### config.mk
export PLATFORM = asap7
export DESIGN_NAME = bch_seq_decoder
export DESIGN_NICKNAME = d
export VERILOG_FILES = /design/src/rtl/bch_seq_decoder.sv
export SDC_FILE = /design/constraint.sdc
export NUM_CORES = 1
export LEC_CHECK = 0
export ABC_AREA = 1
export BUFFER_PORTS_ARGS = -buffer_cell BUFx2_ASAP7_75t_R
export CAP_MARGIN = 10
export CELL_PAD_IN_SITES_DETAIL_PLACEMENT = 1
export CELL_PAD_IN_SITES_GLOBAL_PLACEMENT = 1
export CORE_UTILIZATION = 40
export CORNER = TC
export DETAILED_ROUTE_END_ITERATION = 7
export PLACE_DENSITY = 0.67
export SETUP_SLACK_MARGIN = 20.0
export SYNTH_ARGS = -nofsm -noshare
export SYNTH_HDL_FRONTEND = slang
export SYNTH_SLANG_ARGS = --single-unit
### constraint.sdc
# times in ps, capacitances in fF
create_clock -name clk -period 495 [get_ports clk]
set_input_delay 24.75 -clock clk [delete_from_list [all_inputs] [get_ports clk]]
set_output_delay 24.75 -clock clk [all_outputs]
set_load 0.5 [all_outputs]
### src/rtl/bch_seq_decoder.sv
// -----------------------------------------------------------------------------
// bch_seq_decoder
//   Bit-serial BCH(15,7), t=2 decoder over GF(16) (primitive poly x^4+x+1,
//   generator x^8+x^7+x^6+x^4+1). Each frame takes a fixed 32 cycles from the
//   accepting edge to out_valid:
//     SYND  : 15 cycles, Horner evaluation of S1 = r(a) and S3 = r(a^3)
//     SOLVE : 1 cycle, closed-form error locator for t=2
//     CHIEN : 15 root tests of X^2 + L1*X + L2 at X = a^i, plus 1 commit cycle
//     DONE  : results held until out_ready
//
// Ports
//   clk                 sole clock, rising edge
//   rst                 asynchronous active-low reset
//   in_valid/in_ready   input handshake; in_ready high only in IDLE
//   rx_codeword[14:0]   received word, bit i = coefficient of x^i
//   out_valid/out_ready result handshake
//   corrected_codeword  rx XOR error_vector
//   message_out[6:0]    corrected_codeword[14:8]
//   error_vector[14:0]  one bit per corrected position
//   syndrome1/3[3:0]    S1, S3 of the received word
//   num_errors[1:0]     corrected error count
//   uncorrectable       decode failure flag
//
// Optional feature (macro BCH_DEC_STATS_EN):
//   cnt_corrected[15:0] handshakes delivering num_errors > 0 (saturating)
//   cnt_uncorr[15:0]    handshakes delivering uncorrectable = 1 (saturating)
// -----------------------------------------------------------------------------
module bch_seq_decoder (
   input  logic        clk,
   input  logic        rst,
   input  logic        in_valid,
   output logic        in_ready,
   input  logic [14:0] rx_codeword,
   output logic        out_valid,
   input  logic        out_ready,
   output logic [14:0] corrected_codeword,
   output logic [6:0]  message_out,
   output logic [14:0] error_vector,
   output logic [3:0]  syndrome1,
   output logic [3:0]  syndrome3,
   output logic [1:0]  num_errors,
   output logic        uncorrectable
`ifdef BCH_DEC_STATS_EN
   ,
   output logic [15:0] cnt_corrected,
   output logic [15:0] cnt_uncorr
`endif
);

   typedef enum logic [2:0] {
      S_IDLE,
      S_SYND,
      S_SOLVE,
      S_CHIEN,
      S_DONE
   } state_t;

   // ---------------------------------------------------------------- GF(16)
   // Multiply by alpha: shift left, reduce x^4 = x + 1.
   function automatic logic [3:0] gf_xa(input logic [3:0] a);
      return {a[2:0], 1'b0} ^ {2'b00, a[3], a[3]};
   endfunction

   function automatic logic [3:0] gf_mul(input logic [3:0] a, input logic [3:0] b);
      logic [3:0] p;
      logic [3:0] x;
      p = 4'h0;
      x = a;
      for (int k = 0; k < 4; k++) begin
         if (b[k]) p = p ^ x;
         x = gf_xa(x);
      end
      return p;
   endfunction

   // Inverse by table: a^k -> a^(15-k). Zero maps to zero (never used).
   function automatic logic [3:0] gf_inv(input logic [3:0] a);
      logic [3:0] r;
      case (a)
         4'h1: r = 4'h1;
         4'h2: r = 4'h9;
         4'h4: r = 4'hD;
         4'h8: r = 4'hF;
         4'h3: r = 4'hE;
         4'h6: r = 4'h7;
         4'hC: r = 4'hA;
         4'hB: r = 4'h5;
         4'h5: r = 4'hB;
         4'hA: r = 4'hC;
         4'h7: r = 4'h6;
         4'hE: r = 4'h3;
         4'hF: r = 4'h8;
         4'hD: r = 4'h4;
         4'h9: r = 4'h2;
         default: r = 4'h0;
      endcase
      return r;
   endfunction

   // ---------------------------------------------------------------- state
   state_t      r_state;
   logic [3:0]  r_cnt;
   logic [14:0] r_rx;
   logic [14:0] r_shift;     // MSB-first copy consumed during SYND
   logic [3:0]  r_s1;
   logic [3:0]  r_s3;
   logic [3:0]  r_lam1;
   logic [3:0]  r_lam2;
   logic [1:0]  r_deg;
   logic        r_fail;      // S1=0, S3!=0: no valid locator exists
   logic [3:0]  r_alpha_i;   // a^i for current Chien position
   logic [3:0]  r_alpha_2i;  // a^(2i)
   logic [14:0] r_err;
   logic [1:0]  r_roots;

   logic        r_out_valid;
   logic [14:0] r_corr;
   logic [14:0] r_evec;
   logic [3:0]  r_syn1;
   logic [3:0]  r_syn3;
   logic [1:0]  r_nerr;
   logic        r_unc;

`ifdef BCH_DEC_STATS_EN
   logic [15:0] r_cnt_corr;
   logic [15:0] r_cnt_unc;
`endif

   // ---------------------------------------------------------------- datapath
   logic [3:0] w_s1_cube;
   logic [3:0] w_lam2;
   logic [3:0] w_chien_eval;
   logic       w_bad;
   logic [3:0] w_bit;

   assign w_bit        = {3'b000, r_shift[14]};
   assign w_s1_cube    = gf_mul(gf_mul(r_s1, r_s1), r_s1);
   assign w_lam2       = gf_mul(r_s3 ^ w_s1_cube, gf_inv(r_s1));
   assign w_chien_eval = r_alpha_2i ^ gf_mul(r_lam1, r_alpha_i) ^ r_lam2;
   // A locator whose root count disagrees with its degree means more than
   // two errors; the frame is reported uncorrectable and left untouched.
   assign w_bad        = r_fail | (r_roots != r_deg);

   // ---------------------------------------------------------------- FSM
   always_ff @(posedge clk or negedge rst) begin
      if (!rst) begin
         r_state     <= S_IDLE;
         r_cnt       <= 4'd0;
         r_rx        <= 15'd0;
         r_shift     <= 15'd0;
         r_s1        <= 4'h0;
         r_s3        <= 4'h0;
         r_lam1      <= 4'h0;
         r_lam2      <= 4'h0;
         r_deg       <= 2'd0;
         r_fail      <= 1'b0;
         r_alpha_i   <= 4'h1;
         r_alpha_2i  <= 4'h1;
         r_err       <= 15'd0;
         r_roots     <= 2'd0;
         r_out_valid <= 1'b0;
         r_corr      <= 15'd0;
         r_evec      <= 15'd0;
         r_syn1      <= 4'h0;
         r_syn3      <= 4'h0;
         r_nerr      <= 2'd0;
         r_unc       <= 1'b0;
`ifdef BCH_DEC_STATS_EN
         r_cnt_corr  <= 16'd0;
         r_cnt_unc   <= 16'd0;
`endif
      end else begin
         case (r_state)
            S_IDLE: begin
               if (in_valid) begin
                  r_rx    <= rx_codeword;
                  r_shift <= rx_codeword;
                  r_s1    <= 4'h0;
                  r_s3    <= 4'h0;
                  r_cnt   <= 4'd0;
                  r_state <= S_SYND;
               end
            end

            S_SYND: begin
               // Horner step, bit 14 first: S = S*a^k + r_i
               r_s1    <= gf_xa(r_s1) ^ w_bit;
               r_s3    <= gf_xa(gf_xa(gf_xa(r_s3))) ^ w_bit;
               r_shift <= {r_shift[13:0], 1'b0};
               if (r_cnt == 4'd14) begin
                  r_cnt   <= 4'd0;
                  r_state <= S_SOLVE;
               end else begin
                  r_cnt <= r_cnt + 4'd1;
               end
            end

            S_SOLVE: begin
               r_fail <= 1'b0;
               if (r_s1 == 4'h0) begin
                  r_lam1 <= 4'h0;
                  r_lam2 <= 4'h0;
                  r_deg  <= 2'd0;
                  r_fail <= (r_s3 != 4'h0);
               end else if (r_s3 == w_s1_cube) begin
                  r_lam1 <= r_s1;
                  r_lam2 <= 4'h0;
                  r_deg  <= 2'd1;
               end else begin
                  r_lam1 <= r_s1;
                  r_lam2 <= w_lam2;
                  r_deg  <= 2'd2;
               end
               r_alpha_i  <= 4'h1;
               r_alpha_2i <= 4'h1;
               r_err      <= 15'd0;
               r_roots    <= 2'd0;
               r_cnt      <= 4'd0;
               r_state    <= S_CHIEN;
            end

            S_CHIEN: begin
               if (r_cnt != 4'd15) begin
                  if (w_chien_eval == 4'h0) begin
                     r_err   <= r_err | (15'd1 << r_cnt);
                     r_roots <= r_roots + 2'd1;
                  end
                  r_alpha_i  <= gf_xa(r_alpha_i);
                  r_alpha_2i <= gf_xa(gf_xa(r_alpha_2i));
                  r_cnt      <= r_cnt + 4'd1;
               end else begin
                  // Commit cycle: all 15 positions have been tested.
                  r_unc       <= w_bad;
                  r_evec      <= w_bad ? 15'd0 : r_err;
                  r_nerr      <= w_bad ? 2'd0 : r_roots;
                  r_corr      <= w_bad ? r_rx : (r_rx ^ r_err);
                  r_syn1      <= r_s1;
                  r_syn3      <= r_s3;
                  r_out_valid <= 1'b1;
                  r_cnt       <= 4'd0;
                  r_state     <= S_DONE;
               end
            end

            S_DONE: begin
               if (out_ready) begin
                  r_out_valid <= 1'b0;
                  r_state     <= S_IDLE;
`ifdef BCH_DEC_STATS_EN
                  if (r_nerr != 2'd0 && r_cnt_corr != 16'hFFFF)
                     r_cnt_corr <= r_cnt_corr + 16'd1;
                  if (r_unc && r_cnt_unc != 16'hFFFF)
                     r_cnt_unc <= r_cnt_unc + 16'd1;
`endif
               end
            end

            default: r_state <= S_IDLE;
         endcase
      end
   end

   // in_ready is held low while reset is asserted even though the state is IDLE.
   assign in_ready           = rst & (r_state == S_IDLE);
   assign out_valid          = r_out_valid;
   assign corrected_codeword = r_corr;
   assign message_out        = r_corr[14:8];
   assign error_vector       = r_evec;
   assign syndrome1          = r_syn1;
   assign syndrome3          = r_syn3;
   assign num_errors         = r_nerr;
   assign uncorrectable      = r_unc;
`ifdef BCH_DEC_STATS_EN
   assign cnt_corrected      = r_cnt_corr;
   assign cnt_uncorr         = r_cnt_unc;
`endif

endmodule

==> impl_metrics.env, run 1 <==
export IMPL_grt_pass1_wl_um=3622
export IMPL_period_minus_slack_ps=423.4
export IMPL_p_seq_frac=0.252
export IMPL_max_vdd_ir_drop_uv=5923
export IMPL_vias=7408
export IMPL_nets=1026
export IMPL_worstSkewPairLatency_ps=86
export IMPL_power_mw=1.655
export IMPL_yosysMostFrequentCell="INVx1"
export IMPL_async_flop_share=1.000
export IMPL_initial_core_util=0.4059
export IMPL_path_buf_inv=3
export IMPL_status="complete, no violations"
export IMPL_io_pins=69
export IMPL_combPwrFrac=0.553
export IMPL_critPathMaxStageDelay_ps=85
export IMPL_core_um2=264.2
export IMPL_synth_cell_type_count=35
export IMPL_grt_pass1_vias=6911
export IMPL_clock_root_buffer="BUFx4"
export IMPL_dp_hpwl_um=1641
export IMPL_worst_slew_pin_slew_ps=203.7
export IMPL_die_w_um=18.37
export IMPL_fmax_mhz=2362
export IMPL_fin_util=0.4853
export IMPL_nFillCells=1805
export IMPL_routedLengthm2_um=961
export IMPL_hold_violations=0
export IMPL_worstSetupStartpointType="flip-flop"
export IMPL_portBuffers=68
export IMPL_r2r_setup_slack_ps=72
export IMPL_synth_area_per_cell_um2=0.1371
export IMPL_die_h_um=18.37
export IMPL_drt_iter0_markers=191
export IMPL_crit_arrival_ps=485
export IMPL_overflow=0
export IMPL_slowest_stage="DFFASRHQNx1"
export IMPL_setup_ws_ps=71.65
export IMPL_viasPerCell=6.498
export IMPL_die_area_um2=337.6
export IMPL_path_class="reg2reg"
export IMPL_areaGrowthSynthToFinish_pct=19.55
export IMPL_first_pass_iters=3
export IMPL_synth_warnings=1
export IMPL_numCtsBuffers=17
export IMPL_rows=60
export IMPL_grt_max_degree=99
export IMPL_htree_levels=4
export IMPL_wl_m3_um=1124
export IMPL_topRoutingLayerUsed="M5"
export IMPL_slew_headroom=0.3633
export IMPL_ys_flop_type="DFFASRHQNx1"
export IMPL_wl_m4_um=155
export IMPL_wl_per_cell_um=2.011
export IMPL_grtUsageTotal=0.08354
export IMPL_post_route_drc_count=0
export IMPL_hold_class="in2async"
export IMPL_cts_resized_gates=0
export IMPL_finalCritPeriodShare=0.8553
export IMPL_yosysTopAreaCellShare=0.4348
export IMPL_ant_nets=0
export IMPL_synthTopCellsByArea="DFFASRHQNx1 (43%), AO21x1 (7.6%), NOR2x1 (6.8%)"
export IMPL_rsz0062_at_grt="no"
export IMPL_setup_tns_ps=0
export IMPL_skew_ps=6.138
export IMPL_cap_viol_max_count=0
export IMPL_ys_top_cells_by_count="INVx1 (126), DFFASRHQNx1 (123), AO21x1 (93)"
export IMPL_clkPwrFrac=0.195
export IMPL_finalSetupViolCount=0
export IMPL_numClockSinks=123
export IMPL_power_static_leakage_nw=91.48
export IMPL_ys_ff_latch=123
export IMPL_p_int_mw=0.8780
export IMPL_power_switching_mw=0.7764
export IMPL_crit_family="simple AND/OR/NAND/NOR gates"
export IMPL_power_per_cell_area_nw_per_um2=12910
export IMPL_yosys_area_top_type="DFFASRHQNx1"
export IMPL_switching_share=0.4693
export IMPL_ff2ff_path_depth=8
export IMPL_endpoint_kind="flip-flop"
export IMPL_netlist_area_um2=107.2
export IMPL_n_antenna_cell=0
export IMPL_maxSlewViolCount=0
export IMPL_critPathMaxFanout=26
export IMPL_place_ws_ps=80.97
export IMPL_crit_chain="INVx1 -> NAND2x2 -> NOR2x2 -> INVx2 -> AND3x1 -> INVx4 -> OR2x2 -> OAI21x1"
export IMPL_yosysSeqAreaShare=0.4348
export IMPL_wirelength_um=2293
export IMPL_clk_pin_slew_ps=17
export IMPL_critical_path_depth=8
export IMPL_cts_tree="built"
export IMPL_drive_gt1_frac=0.2392
export IMPL_globalplace_congestion=0.5548
export IMPL_clockBufferDepth=2
export IMPL_synthCells=782
export IMPL_worst_ep_required_time_ps=557
-- repair_timing --
action | in CTS | in global routing
setup buffers | 0 | 0
hold endpoints to repair | 58 | 0
hold buffers | 54 | 0
-- placed cells by master, fill, tap and decap left out, drive strengths merged, types with 8 or more instances in the layout --
cell,count
AO32,8
NAND2,65
AO21,93
XNOR2,8
OA21,12
TIEHI,123
BUF,146
INV,143
AO221,14
XOR2,47
AND3,29
OR4,8
OAI21,54
AO22,10
DFFASRHQN,123
NOR2,85
AOI21,14
AND2,16
-- registers in the layout, indices dropped and copies added (netlist names), 3 cells and up --
signal,flops
syndrome3,4
r_lam2,4
r_cnt,4
r_lam1,4
r_alpha_i,4
r_err,15
r_rx,15
r_s3,4
r_state,3
r_s1,4
r_shift,15
corrected_codeword,15
error_vector,15
syndrome1,4
r_alpha_2i,4
-- metrics by stage --
step                      hold WS [ps]  area, um^2  instances
after floorplan                 -1.918       112.6        904
after global routing             5.880       128.2       1140
final                            3.989       128.2       1140
after global placement           37.38       117.9       1054
after detailed placement         37.84       117.9       1054
after CTS                        7.742       128.2       1140
-- worst reg2reg max path, delay by kind of cell, from the launching register on --
family	cells	stage delay, ps
compound gates	1	27
simple gates	4	182
flops	1	85
buf+inv	3	109
-- area by class of cell --
| class | count | area, um^2 | share of cell area |
|---|---|---|---|
| clock buffers | 17 | 3.368 | 0.02627 |
| clock inverters | 15 | 3.047 | 0.02377 |
| inverters | 134 | 6.065 | 0.04731 |
| multi-input cells | 479 | 50.64 | 0.3950 |
| flip-flops and latches | 123 | 46.63 | 0.3637 |
| well taps | 120 | 3.499 | 0.02729 |
| tie cells | 123 | 5.380 | 0.04197 |
| repair buffers | 129 | 9.579 | 0.07472 |
-- power by group through the flow --
stage | clock network [mW] | registers (mW) | logic, mW
4_1_cts | 0.327 | 0.418 | 0.918
5_1_grt | 0.337 | 0.424 | 0.964
2_1_floorplan | 0 | 0.384 | 0.879
6_report | 0.323 | 0.417 | 0.915
3_3_place_gp | 0 | 0.422 | 0.897
3_5_place_dp | 0 | 0.423 | 0.902
-- cell families (layout without fill, tap and decap cells) --
| group | count (synthesis) | in the layout | synth area share |
|---|---|---|---|
| simple gates | 217 | 217 | 0.1838 |
| compound gates | 207 | 207 | 0.2045 |
| buf+inv | 179 | 295 | 0.09259 |
| flops | 123 | 123 | 0.4348 |
| xor+xnor | 55 | 55 | 0.08389 |
| other cells | 1 | 123 | 0.0004079 |
-- routing by layer --
layer,vias up,GRT usage
M7,-,0
M6,0,0
M5,0,0.01986
M4,70,0.02141
M3,332,0.1618
M2,4199,0.2078
M1,2807,-
-- worst paths after layout --
| kind | from | endpoint |
|---|---|---|
| max | r_cnt[3] | r_err[12] |
| min | rst | r_lam2[1] |
| max reg2reg | r_cnt[3] | r_err[12] |
| min reg2reg | r_shift[0] | r_shift[0] |
| max in group asynchronous | rst | r_alpha_i[0] |
| min in group clk | rx_codeword[2] | r_rx[2] |
(Power assumes the default switching activity.)
==> run 2: changes to the inputs <==
CORE_UTILIZATION = 30   (was 40)
GPL_TIMING_DRIVEN = 0   (was not set)
PLACE_DENSITY = 0.53   (was 0.67)
SKIP_CTS_REPAIR_TIMING = 1   (was not set)
==> impl_metrics.env, run 2 (synthesis results as in run 1) <==
export IMPL_status="complete, no violations"
export IMPL_setup_tns_ps=0
export IMPL_worst_slew_pin_slew_ps=111.3
export IMPL_p_seq_frac=0.229
export IMPL_nets=1063
export IMPL_grt_pass1_vias=6919
export IMPL_die_w_um=20.91
export IMPL_hold_violations=0
export IMPL_clock_root_buffer="BUFx4"
export IMPL_wl_m4_um=89
export IMPL_portBuffers=68
export IMPL_switching_share=0.4548
export IMPL_clk_pin_slew_ps=16
export IMPL_path_buf_inv=8
export IMPL_ant_nets=0
export IMPL_overflow=0
export IMPL_routedLengthm2_um=1182
export IMPL_skew_ps=5.897
export IMPL_topRoutingLayerUsed="M5"
export IMPL_period_minus_slack_ps=406.8
export IMPL_die_area_um2=437.1
export IMPL_die_h_um=20.91
export IMPL_viasPerCell=6.305
export IMPL_clockBufferDepth=2
export IMPL_critPathMaxFanout=10
export IMPL_power_switching_mw=0.7725
export IMPL_p_int_mw=0.9259
export IMPL_crit_arrival_ps=472
export IMPL_timing_rr_end="r_err[9]"
export IMPL_multiInputGateArea_um2=50.64
export IMPL_combPwrFrac=0.587
export IMPL_finalCritPeriodShare=0.8219
export IMPL_clkPwrFrac=0.185
export IMPL_wl_per_cell_um=2.141
export IMPL_power_per_cell_area_nw_per_um2=12910
export IMPL_crit_start="r_state[1]"
export IMPL_critPathMaxStageDelay_ps=78
export IMPL_maxSlewViolCount=0
export IMPL_r2r_start="r_state[1]"
export IMPL_hold_depth=5
export IMPL_cap_viol_max_count=0
export IMPL_worstSkewPairLatency_ps=87
export IMPL_final_cell_mix="BUFx2 (150), INVx1 (126), DFFASRHQNx1 (123), TIEHIx1 (123), AO21x1 (93)"
export IMPL_place_ws_ps=91.26
export IMPL_path_class="reg2reg"
export IMPL_slowest_stage="DFFASRHQNx1"
export IMPL_drt_iter0_markers=134
export IMPL_final_common_cell="BUFx2"
export IMPL_final_cells=1195
export IMPL_htree_levels=4
export IMPL_grt_max_degree=54
export IMPL_hold_ws_ps=7.869
export IMPL_core_um2=351.1
export IMPL_wl_m3_um=1223
export IMPL_ff2ff_path_depth=13
export IMPL_cts_tree="built"
export IMPL_regArea_um2=46.63
export IMPL_min_to="r_rx[1]"
export IMPL_hold_class="in2reg"
export IMPL_rows=69
export IMPL_power_static_leakage_nw=97.48
export IMPL_rsz0062_at_grt="no"
export IMPL_crit_family="buffers and inverters"
export IMPL_drive_gt1_frac=0.2658
export IMPL_slew_headroom=0.6522
export IMPL_grtUsageTotal=0.07247
export IMPL_post_route_drc_count=0
export IMPL_hold_start="rx_codeword[1]"
export IMPL_areaGrowthSynthToFinish_pct=22.69
export IMPL_nFillCells=2147
export IMPL_endpoint_kind="flip-flop"
export IMPL_wirelength_um=2558
export IMPL_worstSetupStartpointType="flip-flop"
export IMPL_grt_pass1_wl_um=3876
export IMPL_initial_core_util=0.3054
export IMPL_n_antenna_cell=0
export IMPL_crit_chain="INVx2 -> AND3x1 -> BUFx3 -> INVx4 -> NOR2x2 -> INVx2 -> AND3x1 -> BUFx3 -> INVx4 -> OR2x2 -> BUFx6f -> BUFx12f -> OAI21x1"
export IMPL_globalplace_congestion=0.5422
export IMPL_numCtsBuffers=17
export IMPL_worst_ep_required_time_ps=560
export IMPL_max_vdd_ir_drop_uv=3523
export IMPL_dp_hpwl_um=1943
export IMPL_setup_ws_ps=88.17
export IMPL_numClockSinks=123
export IMPL_power_mw=1.698
export IMPL_vias=7534
export IMPL_placed_cells=1112
export IMPL_first_pass_iters=4
export IMPL_r2r_setup_slack_ps=88
export IMPL_finalSetupViolCount=0
export IMPL_fmax_mhz=2458
export IMPL_io_pins=69
==> run 2: layout make-up <==
cell class / count / share of cell area
repair buffers: 121 / 0.07281
flip-flops and latches: 123 / 0.3544
tie cells: 123 / 0.04089
inverters: 134 / 0.04610
clock inverters: 13 / 0.01330
well taps: 138 / 0.03059
multi-input cells: 479 / 0.3849
clock buffers: 19 / 0.02770
plain buffers: 45 / 0.02937
==> run 2: power by group through the flow <==
| stage | Sequential, mW | Clock (mW) | Combinational [mW] |
|---|---|---|---|
| after global routing | 0.393 | 0.329 | 1.05 |
| after floorplan | 0.384 | 0 | 0.879 |
| final | 0.388 | 0.314 | 0.996 |
| after global placement | 0.395 | 0 | 0.985 |
| after CTS | 0.389 | 0.319 | 0.993 |
| after detailed placement | 0.394 | 0 | 0.991 |
==> run 2: metrics by stage <==
step                      utilization  cell area (um^2)
after global routing           0.3747             131.6
after CTS                      0.3641             127.9
after detailed placement       0.3488             122.5
after floorplan                     -             112.6
final                          0.3747             131.6
after global placement         0.3462             121.6
==> run 2: worst max-delay path by stage <==
stage               depth (start not counted)  slack (ps)   endpoint
floorplan                                  10         133  r_err[13]
global placement                            3          91   in_ready
detailed placement                         13          91   r_err[8]
CTS                                        13          92   r_err[9]
global route                               13          72  r_err[10]
finish                                     13          88   r_err[9]
==> run 2: tightest hold or removal path, delay by kind of cell <==
family                 cells  cell delay (ps)
buffers and inverters      3               49
AO/OA/AOI/OAI              1               18
AND/OR/NAND/NOR            1               17
==> run 2: routing by layer <==
metal / track usage / vias to the layer above
M7: 0 / -
M6: 0 / 0
M5: 0.01881 / 0
M4: 0.01814 / 70
M3: 0.1390 / 222
M2: 0.1792 / 4361
M1: - / 2881
